===== src/rtl/fetch_unit.sv =====
// -----------------------------------------------------------------------------
// fetch_unit
//   Instruction-fetch stage between the program counter and decode.
//   It issues instruction-memory reads at the current PC, returns the load
//   enable to the PC, and captures fetched words into the IF/ID register.
//   A one-entry skid buffer holds a memory hit that lands while decode is
//   stalled, so each instruction is fetched exactly once. Branch/jump flush
//   and halt are also handled here.
//
//   Optional build macro: FETCH_PERF_EN adds saturating fetch/stall counters.
//
// Ports:
//   CLK, nRST            clock (rising edge), asynchronous active-low reset
//   pc                   current PC from the program counter
//   pc_en                PC load enable (combinational)
//   iren, iaddr          instruction-memory read request and address (= pc)
//   ihit, iload          memory response valid and instruction word
//   id_stall             decode cannot accept an instruction this cycle
//   flush                control redirect; PC select already holds the target
//   halt                 HALT retired; stop fetching until reset
//   fetch_cnt/stall_cnt  performance counters (FETCH_PERF_EN only)
//   ifid_valid/instr/pc/npc  IF/ID pipeline register
// -----------------------------------------------------------------------------
module fetch_unit #(
   parameter logic [31:0] NOP_INSTR = 32'h0000_0000
`ifdef FETCH_PERF_EN
   ,
   parameter int unsigned PERF_W    = 32
`endif
) (
   input  logic              CLK,
   input  logic              nRST,
   input  logic [31:0]       pc,
   output logic              pc_en,
   output logic              iren,
   output logic [31:0]       iaddr,
   input  logic              ihit,
   input  logic [31:0]       iload,
   input  logic              id_stall,
   input  logic              flush,
   input  logic              halt,
`ifdef FETCH_PERF_EN
   output logic [PERF_W-1:0] fetch_cnt,
   output logic [PERF_W-1:0] stall_cnt,
`endif
   output logic              ifid_valid,
   output logic [31:0]       ifid_instr,
   output logic [31:0]       ifid_pc,
   output logic [31:0]       ifid_npc
);

   typedef enum logic [1:0] {
      FETCH  = 2'd0,
      SKID   = 2'd1,
      HALTED = 2'd2
   } state_t;

   state_t      state_q, state_d;

   logic [31:0] buf_instr_q, buf_instr_d;
   logic [31:0] buf_pc_q,    buf_pc_d;
   logic [31:0] buf_npc_q,   buf_npc_d;

   logic        ifid_valid_q, ifid_valid_d;
   logic [31:0] ifid_instr_q, ifid_instr_d;
   logic [31:0] ifid_pc_q,    ifid_pc_d;
   logic [31:0] ifid_npc_q,   ifid_npc_d;

   logic [31:0] npc;

   assign npc   = pc + 32'd4;
   assign iaddr = pc;

   always_comb begin
      state_d      = state_q;
      pc_en        = 1'b0;
      iren         = 1'b0;
      buf_instr_d  = buf_instr_q;
      buf_pc_d     = buf_pc_q;
      buf_npc_d    = buf_npc_q;
      ifid_valid_d = ifid_valid_q;
      ifid_instr_d = ifid_instr_q;
      ifid_pc_d    = ifid_pc_q;
      ifid_npc_d   = ifid_npc_q;

      unique case (state_q)
         FETCH: begin
            iren = 1'b1;
            if (halt) begin
               state_d      = HALTED;
               ifid_valid_d = 1'b0;
               ifid_instr_d = NOP_INSTR;
            end else if (flush) begin
               // PC loads the redirect target; any same-cycle hit is dropped.
               pc_en        = 1'b1;
               ifid_valid_d = 1'b0;
               ifid_instr_d = NOP_INSTR;
            end else if (ihit) begin
               pc_en = 1'b1;
               if (!id_stall) begin
                  ifid_valid_d = 1'b1;
                  ifid_instr_d = iload;
                  ifid_pc_d    = pc;
                  ifid_npc_d   = npc;
               end else begin
                  buf_instr_d = iload;
                  buf_pc_d    = pc;
                  buf_npc_d   = npc;
                  state_d     = SKID;
               end
            end else if (!id_stall) begin
               ifid_valid_d = 1'b0;
               ifid_instr_d = NOP_INSTR;
            end
         end

         SKID: begin
            // The PC has already advanced past the buffered word, so no new
            // request is issued until the buffer drains.
            if (halt) begin
               state_d      = HALTED;
               ifid_valid_d = 1'b0;
               ifid_instr_d = NOP_INSTR;
            end else if (flush) begin
               // Leaving SKID empties the buffer; its contents are dropped.
               pc_en        = 1'b1;
               ifid_valid_d = 1'b0;
               ifid_instr_d = NOP_INSTR;
               state_d      = FETCH;
            end else if (!id_stall) begin
               ifid_valid_d = 1'b1;
               ifid_instr_d = buf_instr_q;
               ifid_pc_d    = buf_pc_q;
               ifid_npc_d   = buf_npc_q;
               state_d      = FETCH;
            end
         end

         HALTED: begin
         end

         default: begin
            state_d = FETCH;
         end
      endcase
   end

   always_ff @(posedge CLK or negedge nRST) begin
      if (!nRST) begin
         state_q      <= FETCH;
         buf_instr_q  <= '0;
         buf_pc_q     <= '0;
         buf_npc_q    <= '0;
         ifid_valid_q <= 1'b0;
         ifid_instr_q <= NOP_INSTR;
         ifid_pc_q    <= '0;
         ifid_npc_q   <= '0;
      end else begin
         state_q      <= state_d;
         buf_instr_q  <= buf_instr_d;
         buf_pc_q     <= buf_pc_d;
         buf_npc_q    <= buf_npc_d;
         ifid_valid_q <= ifid_valid_d;
         ifid_instr_q <= ifid_instr_d;
         ifid_pc_q    <= ifid_pc_d;
         ifid_npc_q   <= ifid_npc_d;
      end
   end

   assign ifid_valid = ifid_valid_q;
   assign ifid_instr = ifid_instr_q;
   assign ifid_pc    = ifid_pc_q;
   assign ifid_npc   = ifid_npc_q;

`ifdef FETCH_PERF_EN
   logic              fetch_inc, stall_inc;
   logic [PERF_W-1:0] fetch_cnt_q, stall_cnt_q;

   // A valid IF/ID load comes either straight from memory or from the buffer.
   assign fetch_inc = !halt && !flush && !id_stall &&
                      ((state_q == FETCH && ihit) || state_q == SKID);
   assign stall_inc = (state_q == FETCH) && !ihit && !flush && !halt;

   always_ff @(posedge CLK or negedge nRST) begin
      if (!nRST) begin
         fetch_cnt_q <= '0;
         stall_cnt_q <= '0;
      end else begin
         if (fetch_inc && fetch_cnt_q != '1) fetch_cnt_q <= fetch_cnt_q + PERF_W'(1);
         if (stall_inc && stall_cnt_q != '1) stall_cnt_q <= stall_cnt_q + PERF_W'(1);
      end
   end

   assign fetch_cnt = fetch_cnt_q;
   assign stall_cnt = stall_cnt_q;
`endif

endmodule


===== config.mk =====
export PLATFORM = ihp-sg13g2
export DESIGN_NAME = fetch_unit
export DESIGN_NICKNAME = d
export VERILOG_FILES = /design/src/rtl/fetch_unit.sv
export SDC_FILE = /design/constraint.sdc
export NUM_CORES = 1
export LEC_CHECK = 0
export BUFFER_PORTS_ARGS = -buffer_cell sg13g2_buf_1
export CELL_PAD_IN_SITES_DETAIL_PLACEMENT = 0
export CELL_PAD_IN_SITES_GLOBAL_PLACEMENT = 1
export CORE_MARGIN = 30
export CORE_UTILIZATION = 44
export CTS_CLUSTER_SIZE = 8
export DETAILED_ROUTE_END_ITERATION = 8
export HOLD_SLACK_MARGIN = 0.02
export MAX_ROUTING_LAYER = Metal4
export PLACE_DENSITY_LB_ADDON = 0.1
export SYNTH_ARGS = -nofsm -noshare
export SYNTH_HDL_FRONTEND = slang
export SYNTH_SLANG_ARGS = --single-unit
export TNS_END_PERCENT = 1

===== constraint.sdc =====
create_clock -name CLK -period 1.25 [get_ports CLK]
set_input_delay 0.125 -clock CLK [delete_from_list [all_inputs] [get_ports CLK]]
set_output_delay 0.125 -clock CLK [all_outputs]
set_load 0.02 [all_outputs]

==> results of run 1 <==
-- cell usage after synthesis --
cell | n | share of area, %
sg13g2_dfrbpq_1 | 191 | 57
sg13g2_nor3_1 | 7 | 0.39
sg13g2_or3_1 | 5 | 0.39
sg13g2_nand2b_1 | 5 | 0.28
sg13g2_a221oi_1 | 2 | 0.18
sg13g2_or4_1 | 2 | 0.18
sg13g2_nor2_1 | 15 | 0.67
sg13g2_nor2b_1 | 2 | 0.11
sg13g2_mux2_1 | 63 | 7.0
sg13g2_inv_1 | 2 | 0.067
sg13g2_buf_1 | 103 | 4.6
sg13g2_buf_2 | 5 | 0.28
sg13g2_nand2_1 | 114 | 5.1
sg13g2_nand4_1 | 19 | 1.3
sg13g2_nor3_2 | 1 | 0.10
sg13g2_and4_1 | 4 | 0.35
sg13g2_xor2_1 | 18 | 1.6
sg13g2_and2_1 | 33 | 1.8
sg13g2_buf_4 | 3 | 0.27
sg13g2_nor2_2 | 1 | 0.067
sg13g2_or2_1 | 3 | 0.17
sg13g2_and3_1 | 7 | 0.54
sg13g2_o21ai_1 | 99 | 5.5
sg13g2_nand3_1 | 43 | 2.4
sg13g2_nor4_1 | 2 | 0.13
sg13g2_xnor2_1 | 10 | 0.89
sg13g2_a21o_1 | 50 | 3.9
sg13g2_a21oi_1 | 78 | 4.3
sg13g2_buf_8 | 3 | 0.43
-- layer usage --
layer	up-vias	wire length (um)	global-route usage [%]
Metal4	0	316	0
Metal5	-	0	-
Metal3	33	18400	13.6
Metal1	3917	-	-
Metal2	3392	20100	18.6
-- power by group --
group | switching (uW) | internal, uW
combinational | 487 | 343
clock | 1910 | 3800
sequential | 87.9 | 8610
-- worst register-to-register path, stage by stage (launching register included) --
cell             delay [ns]
sg13g2_dfrbpq_1        0.17
sg13g2_buf_2           0.10
sg13g2_nor2b_1         0.17
sg13g2_buf_2           0.19
sg13g2_buf_1           0.16
sg13g2_nand2_1         0.08
sg13g2_a21oi_1         0.09
sg13g2_a21o_1          0.09
-- through the flow --
step                      std cells  instance area [sq um]  total power (uW)  worst slack (ns)
after global placement         1162                  18700              9530           -0.0670
after global routing           1249                  20900             15700           -0.0367
after detailed placement       1162                  18700              9540           -0.0733
final                          1249                  20900             15200            0.0214
after floorplan                 890                  16400              9120            0.0671
after CTS                      1249                  20800             15300            0.0227
-- worst paths after layout --
path / start / endpoint / slack, ns
hold reg to reg: ifid_pc[15]$_DFFE_PN0P_ / ifid_pc[15]$_DFFE_PN0P_ / 0.28
setup / recovery: flush / ifid_pc[11]$_DFFE_PN0P_ / 0.02
setup reg to reg: state_q[1]$_DFFE_PN0P_ / ifid_instr[1]$_DFFE_PN0P_ / 0.08
min in group CLK: pc[27] / buf_pc_q[27]$_DFFE_PN0P_ / 0.07
max in group asynchronous: nRST / buf_npc_q[8]$_DFFE_PN0P_ / 0.76
hold / removal: nRST / buf_pc_q[4]$_DFFE_PN0P_ / 0.07
-- area by class of cell --
class | count | area, sq um
Fill cell | 1926 | 15500
Sequential cell | 191 | 9360
Multi-Input combinational cell | 583 | 6100
Timing Repair Buffer | 423 | 3890
Clock buffer | 49 | 1500
Inverter | 2 | 10.9
Clock inverter | 1 | 5.44
-- cells by family (layout without fill, tap and decap cells) --
family	Yosys count	in the layout	synth area share [%]
AND/OR/NAND/NOR	263	263	13.9
AO/OA/AOI/OAI	229	229	13.9
XOR/XNOR	28	28	2.48
buffers and inverters	116	475	5.61
flip-flops	191	191	57.2
multiplexers	63	63	6.98
-- repair_timing --
item	CTS	global route
resized for setup	1	11
endpoints found under the setup margin	1	62
pin swaps	0	1
hold endpoints to repair	50	0
hold buffers	37	0
-- sequential cells by signal, indices dropped and copies added, names as in the netlist --
signal	cells
buf_instr_q	32
buf_pc_q	32
ifid_instr	32
ifid_pc	32
buf_npc_q	30
ifid_npc	30
state_q	2
ifid_valid	1
==> flow_summary.html, run 1 <==
<table>
<tr><th>Metric</th><th>Value</th></tr>
<tr><th colspan="2">STA</th></tr>
<tr><td>Hold slack final</td><td>0.0663 ns</td></tr>
<tr><td>Max Freq</td><td>814 MHz</td></tr>
<tr><td>Measured slew at the worst slew-check pin</td><td>0.242 ns</td></tr>
<tr><td>Number of setup violations in the final report</td><td>0</td></tr>
<tr><td>Final Hold Fails</td><td>0</td></tr>
<tr><td>Tmin final</td><td>1.23 ns</td></tr>
<tr><td>Max-slew violation total from the final report</td><td>0</td></tr>
<tr><td>Pins over their fanout limit</td><td>1</td></tr>
<tr><td>Post-route clock period utilization</td><td>98.3%</td></tr>
<tr><td>Worst relative slew slack</td><td>90.4%</td></tr>
<tr><td>Aggregate negative setup slack</td><td>0 ns</td></tr>
<tr><td>Final Skew</td><td>0.00469 ns</td></tr>
<tr><td>Unrepaired setup endpoints after global routing</td><td>yes</td></tr>
<tr><th colspan="2">Routing</th></tr>
<tr><td>Final routed wirelength across all metal layers</td><td>38.8 mm</td></tr>
<tr><td>First-pass DRT Iterations</td><td>5</td></tr>
<tr><td>1st-iter DRT viols</td><td>304</td></tr>
<tr><td>Vias/cell</td><td>5.88</td></tr>
<tr><td>Antenna viol nets, final</td><td>0</td></tr>
<tr><td>Routed WL per cell</td><td>31.0 um</td></tr>
<tr><td>Total number of vias</td><td>7342</td></tr>
<tr><td>Residual DRC count</td><td>0</td></tr>
<tr><th colspan="2">GRT</th></tr>
<tr><td>First-pass GRT wire length</td><td>58.9 mm</td></tr>
<tr><td>Maximum number of pins on one net before global-route repair</td><td>17</td></tr>
<tr><td>Number of antenna violations at the first check in global routing</td><td>0</td></tr>
<tr><td>Total congestion overflow</td><td>0</td></tr>
<tr><td>Global-route total usage across every layer</td><td>11.0%</td></tr>
<tr><td>Vias in the first global route</td><td>8075</td></tr>
<tr><th colspan="2">Yosys</th></tr>
<tr><td>Average cell area after synthesis</td><td>18.4 sq um</td></tr>
<tr><td>Nets in the synthesized netlist</td><td>960</td></tr>
<tr><td>Total of warnings raised by yosys</td><td>1</td></tr>
<tr><td>Syn Inst Count</td><td>890</td></tr>
<tr><td>Proportion of synthesized chip area in sequential cells</td><td>57.2%</td></tr>
<tr><td>Area of the mapped netlist</td><td>0.0164 sq mm</td></tr>
<tr><td>Distinct cell type count after synthesis</td><td>29</td></tr>
<tr><td>Synthesis-stage register bit count</td><td>191</td></tr>
<tr><th colspan="2">Floorplanning</th></tr>
<tr><td>Die height</td><td>253 um</td></tr>
<tr><td>Number of top-level pins</td><td>201</td></tr>
<tr><td>Total number of placement rows</td><td>50</td></tr>
<tr><td>Initial cell density of the core</td><td>45.0%</td></tr>
<tr><td>Floorplan Core Area</td><td>0.0364 sq mm</td></tr>
<tr><td>Chip width</td><td>253 um</td></tr>
<tr><td>DIE AREA</td><td>0.0639 sq mm</td></tr>
<tr><td>Number of well taps</td><td>0</td></tr>
<tr><th colspan="2">Placement</th></tr>
<tr><td>Hpwl dp</td><td>30.7 mm</td></tr>
<tr><td>Global placement routability congestion</td><td>0.692</td></tr>
<tr><td>Count of input and output buffers</td><td>200</td></tr>
<tr><th colspan="2">Worst setup path</th></tr>
<tr><td>Cell with the biggest individual delay on the critical path</td><td>sg13g2_dlygate4sd3_1</td></tr>
<tr><td>Critical path buffer and inverter count</td><td>5</td></tr>
<tr><td>Longest individual stage delay on the worst path</td><td>0.39 ns</td></tr>
<tr><td>Worst Path Class, Setup</td><td>in2reg</td></tr>
<tr><td>Top fanout value on the critical path</td><td>8</td></tr>
<tr><td>Worst-path cell chain</td><td>dlygate4sd3_1, buf_1, or4_1, or2_2, buf_4, buf_4, buf_2, o21ai_1</td></tr>
<tr><td>Cell class contributing the biggest share of worst-path delay</td><td>buffers and inverters</td></tr>
<tr><td>Endpoint type of the worst setup path</td><td>register</td></tr>
<tr><td>Worst path arrival time</td><td>1.47 ns</td></tr>
<tr><td>Path length in cells of the critical path</td><td>8</td></tr>
<tr><td>CP required</td><td>1.49 ns</td></tr>
<tr><td>Most used cell, CP</td><td>sg13g2_buf_4</td></tr>
<tr><td>Cells on worst reg2reg path</td><td>7</td></tr>
<tr><td>CP startpoint kind</td><td>input port</td></tr>
<tr><th colspan="2">Clock network</th></tr>
<tr><td>Number of H-tree levels</td><td>5</td></tr>
<tr><td>CTS tree</td><td>done</td></tr>
<tr><td>Clock insertion delay at the later pin of the skew report</td><td>0.37 ns</td></tr>
<tr><td>Buffer count from post-CTS setup fixing</td><td>0</td></tr>
<tr><td>Clock sink total</td><td>191</td></tr>
<tr><td>Number of buffers added by the clock tree synthesis step</td><td>49</td></tr>
<tr><td>Maximum count of clock buffers along a single path</td><td>3</td></tr>
<tr><td>Register clock-pin slew on the reported worst setup and hold paths</td><td>0.03 ns</td></tr>
<tr><td>Root buf cell</td><td>sg13g2_buf_8</td></tr>
<tr><th colspan="2">Final layout</th></tr>
<tr><td>Utilization after layout</td><td>57.4%</td></tr>
<tr><td>Area growth from synthesis to layout</td><td>27.5%</td></tr>
<tr><td>Ratio of cells with drive above 1 in the final layout</td><td>10.4%</td></tr>
<tr><td>Number of diodes added for antenna fixing</td><td>0</td></tr>
<tr><td>Final net count</td><td>1320</td></tr>
<tr><td>Commonest cells after routing, fill and taps aside</td><td>sg13g2_buf_1 (310), sg13g2_dfrbpq_1 (191), sg13g2_nand2_1 (114)</td></tr>
<tr><td>Most common library cell in the layout ignoring fill and taps</td><td>sg13g2_buf_1</td></tr>
<tr><th colspan="2">Power</th></tr>
<tr><td>Maximum vdd ir drop</td><td>8070 uV</td></tr>
<tr><td>Power density over the cells</td><td>730 mW/mm^2</td></tr>
<tr><td>Leakage power summed over all cells</td><td>1.11 uW</td></tr>
<tr><th colspan="2">Min path</th></tr>
<tr><td>Path class of the lowest-slack min-delay path</td><td>in2async</td></tr>
<tr><th colspan="2">Flow run</th></tr>
<tr><td>Count of maximum capacitance violations</td><td>0</td></tr>
<tr><th colspan="2">Outcome</th></tr>
<tr><td>Outcome</td><td>complete, but fails checks</td></tr>
<tr><td>Violated checks</td><td>fanout limit</td></tr>
</table>
(Power assumes the default switching activity.)
==> run 2: changes to the inputs <==
==> constraint.sdc (replaced) <==
create_clock -name CLK -period 1.25 [get_ports CLK]
set_input_delay 0.0625 -clock CLK [delete_from_list [all_inputs] [get_ports CLK]]
set_output_delay 0.0625 -clock CLK [all_outputs]
set_load 0.02 [all_outputs]
==> flow_summary.html, run 2 (synthesis gave the netlist of run 1 again) <==
<table>
<tr><th>Metric</th><th>Value</th></tr>
<tr><th colspan="2">Outcome</th></tr>
<tr><td>Outcome</td><td>complete, but fails checks</td></tr>
<tr><td>Violated checks</td><td>fanout limit</td></tr>
<tr><th colspan="2">GRT</th></tr>
<tr><td>Maximum number of pins on one net before global-route repair</td><td>17 (unchanged)</td></tr>
<tr><td>Number of antenna violations at the first check in global routing</td><td>0 (unchanged)</td></tr>
<tr><td>Vias in the first global route</td><td>8123 (+0.59%)</td></tr>
<tr><td>Total congestion overflow</td><td>0 (unchanged)</td></tr>
<tr><td>Global-route total usage across every layer</td><td>11.0% (+0.059 points)</td></tr>
<tr><td>First-pass GRT wire length</td><td>59.1 mm (+0.37%)</td></tr>
<tr><th colspan="2">Worst setup path</th></tr>
<tr><td>Endpoint type of the worst setup path</td><td>register</td></tr>
<tr><td>CP startpoint kind</td><td>input port</td></tr>
<tr><td>Worst Path Class, Setup</td><td>in2reg</td></tr>
<tr><td>Setup slack of the most critical reg-to-reg path</td><td>0.07 ns (about the same)</td></tr>
<tr><td>Worst path arrival time</td><td>1.44 ns (-0.03 ns)</td></tr>
<tr><td>Top fanout value on the critical path</td><td>8 (unchanged)</td></tr>
<tr><td>CP required</td><td>1.49 ns (about the same)</td></tr>
<tr><th colspan="2">Floorplanning</th></tr>
<tr><td>Die height</td><td>253 um (unchanged)</td></tr>
<tr><td>DIE AREA</td><td>0.0639 sq mm (unchanged)</td></tr>
<tr><td>Floorplan Core Area</td><td>0.0364 sq mm (unchanged)</td></tr>
<tr><td>Initial cell density of the core</td><td>45.0% (unchanged)</td></tr>
<tr><td>Total number of placement rows</td><td>50 (unchanged)</td></tr>
<tr><td>Chip width</td><td>253 um (unchanged)</td></tr>
<tr><td>Number of well taps</td><td>0 (unchanged)</td></tr>
<tr><td>Number of top-level pins</td><td>201 (unchanged)</td></tr>
<tr><th colspan="2">Final layout</th></tr>
<tr><td>Area growth from synthesis to layout</td><td>27.4% (about the same)</td></tr>
<tr><td>Most common library cell in the layout ignoring fill and taps</td><td>sg13g2_buf_1</td></tr>
<tr><td>Final standard cell area without fillers</td><td>0.0209 sq mm (about the same)</td></tr>
<tr><td>Final net count</td><td>1324 (+0.30%)</td></tr>
<tr><td>Final-layout fill cell count</td><td>1965 (+2.0%)</td></tr>
<tr><td>Commonest cells after routing, fill and taps aside</td><td>sg13g2_buf_1 (316), sg13g2_dfrbpq_1 (191), sg13g2_nand2_1 (113)</td></tr>
<tr><td>Ratio of cells with drive above 1 in the final layout</td><td>9.58% (-0.83 points)</td></tr>
<tr><td>Count of placed standard cells in the final layout, fillers left out</td><td>1253 (+0.32%)</td></tr>
<tr><td>Number of diodes added for antenna fixing</td><td>0 (unchanged)</td></tr>
<tr><th colspan="2">STA</th></tr>
<tr><td>Number of setup violations in the final report</td><td>0 (unchanged)</td></tr>
<tr><td>Final Skew</td><td>0.00615 ns (+0.00146 ns)</td></tr>
<tr><td>Worst relative slew slack</td><td>87.1% (-3.3 points)</td></tr>
<tr><td>Max-slew violation total from the final report</td><td>0 (unchanged)</td></tr>
<tr><td>Unrepaired setup endpoints after global routing</td><td>yes</td></tr>
<tr><td>Hold slack final</td><td>0.0290 ns (-0.0373 ns)</td></tr>
<tr><td>Pins over their fanout limit</td><td>1 (unchanged)</td></tr>
<tr><td>Max Freq</td><td>833 MHz (+2.3%)</td></tr>
<tr><td>Tmin final</td><td>1.20 ns (-0.0277 ns)</td></tr>
<tr><td>Post-route clock period utilization</td><td>96.1% (-2.2 points)</td></tr>
<tr><td>Final Hold Fails</td><td>0 (unchanged)</td></tr>
<tr><td>Measured slew at the worst slew-check pin</td><td>0.324 ns (+0.0820 ns)</td></tr>
<tr><th colspan="2">Routing</th></tr>
<tr><td>Final routed wirelength across all metal layers</td><td>39.2 mm (+1.1%)</td></tr>
<tr><td>Routed WL per cell</td><td>31.3 um (+0.78%)</td></tr>
<tr><td>Vias/cell</td><td>5.90 (+0.31%)</td></tr>
<tr><td>1st-iter DRT viols</td><td>297 (-2.3%)</td></tr>
<tr><td>First-pass DRT Iterations</td><td>4 (-1)</td></tr>
<tr><td>Residual DRC count</td><td>0 (unchanged)</td></tr>
<tr><td>Total number of vias</td><td>7388 (+0.63%)</td></tr>
<tr><td>Antenna viol nets, final</td><td>0 (unchanged)</td></tr>
<tr><th colspan="2">Clock network</th></tr>
<tr><td>Clock sink total</td><td>191 (unchanged)</td></tr>
<tr><td>Register clock-pin slew on the reported worst setup and hold paths</td><td>0.03 ns (about the same)</td></tr>
<tr><td>Number of buffers added by the clock tree synthesis step</td><td>49 (unchanged)</td></tr>
<tr><td>Clock insertion delay at the later pin of the skew report</td><td>0.37 ns (about the same)</td></tr>
<tr><td>Number of H-tree levels</td><td>5 (unchanged)</td></tr>
<tr><td>Maximum count of clock buffers along a single path</td><td>3 (unchanged)</td></tr>
<tr><td>CTS tree</td><td>done</td></tr>
<tr><td>Root buf cell</td><td>sg13g2_buf_8</td></tr>
<tr><th colspan="2">Power</th></tr>
<tr><td>Maximum vdd ir drop</td><td>16600 uV (+110%)</td></tr>
<tr><td>Leakage power summed over all cells</td><td>1.10 uW (-1.0%)</td></tr>
<tr><td>Power density over the cells</td><td>729 mW/mm^2 (-0.11%)</td></tr>
<tr><th colspan="2">Placement</th></tr>
<tr><td>Placed cell area</td><td>0.0185 sq mm (-1.1%)</td></tr>
<tr><td>Count of placed standard cells including taps</td><td>1156 (-0.52%)</td></tr>
<tr><td>Hpwl dp</td><td>30.9 mm (+0.44%)</td></tr>
<tr><td>Count of input and output buffers</td><td>200 (unchanged)</td></tr>
<tr><td>Global placement routability congestion</td><td>0.696 (+0.61%)</td></tr>
<tr><th colspan="2">Flow run</th></tr>
<tr><td>Count of maximum capacitance violations</td><td>0 (unchanged)</td></tr>
<tr><th colspan="2">Min path</th></tr>
<tr><td>Path class of the lowest-slack min-delay path</td><td>in2reg</td></tr>
</table>
run 2: cell types whose count changed in the layout (fill, tap and decap cells not counted), sizes merged:
cell | before | now
dlygate4sd3 | 37 | 47
buf | 435 | 429
run 2: repair_timing:
item	4_1_cts	5_1_grt
pin swaps	0	2
endpoints found under the hold margin	82	0
endpoints found under the setup margin	9	79
hold buffers	47	0
setup buffers	0	0
gates resized for setup	5	10
run 2: final timing paths:
kind,start,endpoint,cells past startpoint
max in group asynchronous,nRST,buf_instr_q[26]$_DFFE_PN0P_,3
worst max register to register,state_q[1]$_DFFE_PN0P_,ifid_pc[26]$_DFFE_PN0P_,6
worst max-delay path,halt,ifid_pc[26]$_DFFE_PN0P_,8
worst min register to register,ifid_pc[29]$_DFFE_PN0P_,ifid_pc[29]$_DFFE_PN0P_,2
min in group asynchronous,nRST,ifid_pc[10]$_DFFE_PN0P_,2
worst min-delay path,pc[18],buf_pc_q[18]$_DFFE_PN0P_,3
run 2: critical path: stages:
cell and delay (ns):
sg13g2_dlygate4sd3_1 0.37, sg13g2_buf_1 0.10, sg13g2_or4_1 0.27, sg13g2_or2_1 0.17, sg13g2_buf_4 0.12, sg13g2_buf_4 0.10
sg13g2_buf_1 0.13, sg13g2_o21ai_1 0.11
run 2: per-stage QoR:
step	util, %	total power [uW]	setup slack, ns	setup TNS (ns)
floorplan	-	9120	0.105	0
global placement	50.9	9520	-0.113	-1.13
detailed placement	50.9	9530	-0.100	-0.736
CTS	57.2	15300	0.00274	0
global route	57.3	15600	-0.0115	-0.0588
finish	57.3	15200	0.0491	0
run 2: power by group:
group,total [uW],internal [uW],switching (uW)
logic,839,348,492
clock network,5680,3800,1880
registers,8690,8610,86.1
total,15200,12800,2450
run 2: routing by layer:
metal   routed length, um  global-route usage [%]
Metal5                  0                       -
Metal4                282                       0
Metal2              20500                    18.8
Metal3              18400                    13.6
run 2: final cells by class:
cell class | count | area, sq um | share of cell area (%)
clock inverters | 1 | 5.44 | 0.0261
repair buffers | 427 | 3860 | 18.5
flip-flops and latches | 191 | 9360 | 44.9
clock buffers | 49 | 1500 | 7.21
inverters | 2 | 10.9 | 0.0522
multi-input cells | 583 | 6120 | 29.3
==> run 3: changes to the inputs <==
CELL_PAD_IN_SITES_DETAIL_PLACEMENT = 1   (was 0)
==> flow_summary.html, run 3 (synthesis gave the netlist of run 1 again) <==
<table>
<tr><th>Metric</th><th>Value</th></tr>
<tr><th colspan="2">Worst setup path</th></tr>
<tr><td>Endpoint type of the worst setup path</td><td>register</td></tr>
<tr><td>Startpoint of the lowest-slack register-to-register path</td><td>state_q[1]$_DFFE_PN0P_</td></tr>
<tr><td>Destination of the worst register-to-register timing path</td><td>ifid_npc[21]$_DFFE_PN0P_</td></tr>
<tr><td>Worst Path Class, Setup</td><td>in2reg</td></tr>
<tr><td>Worst path arrival time</td><td>1.47 ns (+0.03 ns)</td></tr>
<tr><td>CP startpoint kind</td><td>input port</td></tr>
<tr><td>Setup crit start</td><td>id_stall</td></tr>
<tr><td>Endpoint of the most critical setup path</td><td>ifid_npc[21]$_DFFE_PN0P_</td></tr>
<tr><td>CP required</td><td>1.49 ns (about the same)</td></tr>
<tr><td>Cells on worst reg2reg path</td><td>7 (+1)</td></tr>
<tr><td>Top fanout value on the critical path</td><td>8 (unchanged)</td></tr>
<tr><td>Setup slack of the most critical reg-to-reg path</td><td>0.09 ns (+0.02 ns)</td></tr>
<tr><th colspan="2">GRT</th></tr>
<tr><td>First-pass GRT wire length</td><td>62.6 mm (+5.8%)</td></tr>
<tr><td>Maximum number of pins on one net before global-route repair</td><td>17 (unchanged)</td></tr>
<tr><td>Global-route total usage across every layer</td><td>11.6% (+0.61 points)</td></tr>
<tr><td>Total congestion overflow</td><td>0 (unchanged)</td></tr>
<tr><td>Number of antenna violations at the first check in global routing</td><td>0 (unchanged)</td></tr>
<tr><td>Vias in the first global route</td><td>8574 (+5.6%)</td></tr>
<tr><th colspan="2">Floorplanning</th></tr>
<tr><td>DIE AREA</td><td>0.0639 sq mm (unchanged)</td></tr>
<tr><td>Floorplan Core Area</td><td>0.0364 sq mm (unchanged)</td></tr>
<tr><td>Die height</td><td>253 um (unchanged)</td></tr>
<tr><td>Total number of placement rows</td><td>50 (unchanged)</td></tr>
<tr><td>Chip width</td><td>253 um (unchanged)</td></tr>
<tr><td>Initial cell density of the core</td><td>45.0% (unchanged)</td></tr>
<tr><td>Number of well taps</td><td>0 (unchanged)</td></tr>
<tr><td>Number of top-level pins</td><td>201 (unchanged)</td></tr>
<tr><th colspan="2">Routing</th></tr>
<tr><td>Routed WL per cell</td><td>33.0 um (+5.6%)</td></tr>
<tr><td>Total routed wire length on the Metal2 layer</td><td>22.0 mm (+7.3%)</td></tr>
<tr><td>Total Metal4 wirelength after detailed routing</td><td>468 um (+66%)</td></tr>
<tr><td>Total number of vias</td><td>7557 (+2.3%)</td></tr>
<tr><td>Final routed wirelength across all metal layers</td><td>41.3 mm (+5.4%)</td></tr>
<tr><td>Vias/cell</td><td>6.05 (+2.5%)</td></tr>
<tr><td>Detail Route Metal3 WL</td><td>18.8 mm (+2.3%)</td></tr>
<tr><td>DR top layer</td><td>Metal4</td></tr>
<tr><td>1st-iter DRT viols</td><td>317 (+6.7%)</td></tr>
<tr><td>Residual DRC count</td><td>0 (unchanged)</td></tr>
<tr><td>First-pass DRT Iterations</td><td>4 (unchanged)</td></tr>
<tr><td>Antenna viol nets, final</td><td>0 (unchanged)</td></tr>
<tr><th colspan="2">STA</th></tr>
<tr><td>Tmin final</td><td>1.23 ns (+0.0271 ns)</td></tr>
<tr><td>Final Hold Fails</td><td>0 (unchanged)</td></tr>
<tr><td>Worst relative slew slack</td><td>87.8% (+0.76 points)</td></tr>
<tr><td>Max Freq</td><td>814 MHz (-2.2%)</td></tr>
<tr><td>Max-slew violation total from the final report</td><td>0 (unchanged)</td></tr>
<tr><td>Pins over their fanout limit</td><td>1 (unchanged)</td></tr>
<tr><td>Post-route clock period utilization</td><td>98.2% (+2.2 points)</td></tr>
<tr><td>Unrepaired setup endpoints after global routing</td><td>yes</td></tr>
<tr><td>Measured slew at the worst slew-check pin</td><td>0.305 ns (-0.0191 ns)</td></tr>
<tr><td>Number of setup violations in the final report</td><td>0 (unchanged)</td></tr>
<tr><td>Final Skew</td><td>0.00635 ns (+0.000201 ns)</td></tr>
<tr><th colspan="2">Final layout</th></tr>
<tr><td>Area growth from synthesis to layout</td><td>27.2%</td></tr>
<tr><td>Final net count</td><td>1321 (-0.23%)</td></tr>
<tr><td>Commonest cells after routing, fill and taps aside</td><td>sg13g2_buf_1 (310), sg13g2_dfrbpq_1 (191), sg13g2_nand2_1 (114)</td></tr>
<tr><td>Count of placed standard cells in the final layout, fillers left out</td><td>1250 (-0.24%)</td></tr>
<tr><td>Most common library cell in the layout ignoring fill and taps</td><td>sg13g2_buf_1</td></tr>
<tr><td>Number of diodes added for antenna fixing</td><td>0 (unchanged)</td></tr>
<tr><td>Ratio of cells with drive above 1 in the final layout</td><td>10.1% (+0.50 points)</td></tr>
<tr><th colspan="2">Placement</th></tr>
<tr><td>Global placement routability congestion</td><td>0.696 (unchanged)</td></tr>
<tr><td>Count of placed standard cells including taps</td><td>1156 (unchanged)</td></tr>
<tr><td>Hpwl dp</td><td>32.5 mm (+5.3%)</td></tr>
<tr><td>Count of input and output buffers</td><td>200 (unchanged)</td></tr>
<tr><th colspan="2">Power</th></tr>
<tr><td>Maximum vdd ir drop</td><td>10100 uV (-39%)</td></tr>
<tr><td>Clock Power Share</td><td>37.4% (about the same)</td></tr>
<tr><td>Switching component of the power</td><td>2490 uW (+1.5%)</td></tr>
<tr><td>Combinational power share</td><td>5.5% (about the same)</td></tr>
<tr><td>Net Sw Frac</td><td>16.3% (+0.21 points)</td></tr>
<tr><td>Reg power frac</td><td>57.1% (about the same)</td></tr>
<tr><td>Leakage power summed over all cells</td><td>0.994 uW (-9.7%)</td></tr>
<tr><td>Power Total</td><td>15200 uW (+0.22%)</td></tr>
<tr><td>P_int</td><td>12700 uW (about the same)</td></tr>
<tr><td>Power density over the cells</td><td>732 mW/mm^2 (+0.36%)</td></tr>
<tr><th colspan="2">Clock network</th></tr>
<tr><td>Maximum count of clock buffers along a single path</td><td>3 (unchanged)</td></tr>
<tr><td>Register clock-pin slew on the reported worst setup and hold paths</td><td>0.03 ns (about the same)</td></tr>
<tr><td>Number of buffers added by the clock tree synthesis step</td><td>49 (unchanged)</td></tr>
<tr><td>Buffer count from post-CTS setup fixing</td><td>0 (unchanged)</td></tr>
<tr><td>CTS tree</td><td>done</td></tr>
<tr><td>Clock insertion delay at the later pin of the skew report</td><td>0.37 ns (about the same)</td></tr>
<tr><td>Number of H-tree levels</td><td>5 (unchanged)</td></tr>
<tr><td>Clock sink total</td><td>191 (unchanged)</td></tr>
<tr><td>Root buf cell</td><td>sg13g2_buf_8</td></tr>
<tr><th colspan="2">Min path</th></tr>
<tr><td>Path class of the lowest-slack min-delay path</td><td>in2reg</td></tr>
<tr><th colspan="2">Outcome</th></tr>
<tr><td>Violated checks</td><td>fanout limit</td></tr>
<tr><td>Outcome</td><td>complete, but fails checks</td></tr>
<tr><th colspan="2">Flow run</th></tr>
<tr><td>Count of maximum capacitance violations</td><td>0 (unchanged)</td></tr>
</table>
run 3: cell count changes in the layout (fill, tap and decap cells not counted), sizes merged:
| cell | before | now |
|---|---|---|
| dlygate4sd3 | 47 | 44 |
run 3: layout make-up:
type	count	area, sq um
Inverter	2	10.9
Timing Repair Buffer	424	3820
Clock inverter	1	5.44
Multi-Input combinational cell	583	6120
Sequential cell	191	9360
Fill cell	2323	15600
Clock buffer	49	1500
run 3: routing by layer:
metal / track usage (%) / up-vias
Metal1: - / 3926
Metal2: 20.3 / 3565
Metal3: 13.9 / 66
Metal4: 0.113 / 0
Metal5: - / -
run 3: critical path: stages:
cell	delay (ns)
sg13g2_dlygate4sd3_1	0.39
sg13g2_buf_1	0.12
sg13g2_or4_1	0.26
sg13g2_or2_1	0.17
sg13g2_buf_4	0.11
sg13g2_buf_4	0.10
sg13g2_a21o_1	0.11
sg13g2_o21ai_1	0.07
sg13g2_o21ai_1	0.08
run 3: power groups by stage:
stage / Combinational, uW / Sequential, uW / Clock [uW]
final: 845 / 8700 / 5700
after global routing: 935 / 8710 / 5990
after CTS: 861 / 8700 / 5760
after detailed placement: 769 / 8770 / 0
after global placement: 752 / 8760 / 0
after floorplan: 295 / 8830 / 0
run 3: what timing repair did:
item,4_1_cts,5_1_grt
resized for setup,1,21
pin swaps,0,5
endpoints found under the setup margin,3,108
hold buffers,44,0
endpoints found under the hold margin,80,0
run 3: worst min-delay path by stage:
stage	slack, ns	to	start	depth (start not counted)
finish	0.02	buf_pc_q[18]$_DFFE_PN0P_	pc[18]	3
global route	0.03	buf_pc_q[5]$_DFFE_PN0P_	pc[5]	3
CTS	0.02	buf_pc_q[26]$_DFFE_PN0P_	pc[26]	3
detailed placement	0.27	buf_instr_q[27]$_DFFE_PN0P_	iload[27]	2
global placement	0.27	buf_instr_q[21]$_DFFE_PN0P_	iload[21]	2
floorplan	0.16	buf_instr_q[0]$_DFFE_PN0P_	nRST	0
run 3: per-stage QoR:
stage,util (%),instance area [sq um],setup TNS [ns],setup slack (ns),hold slack (ns)
6_report,57.2,20800,0,0.0220,0.0234
5_1_grt,57.2,20800,-0.0227,-0.0125,0.0295
4_1_cts,57.0,20700,0,0.000464,0.0204
3_5_place_dp,50.9,18500,-1.07,-0.0845,0.271
3_3_place_gp,50.9,18500,-1.13,-0.113,0.266
2_1_floorplan,-,16400,0,0.105,0.160
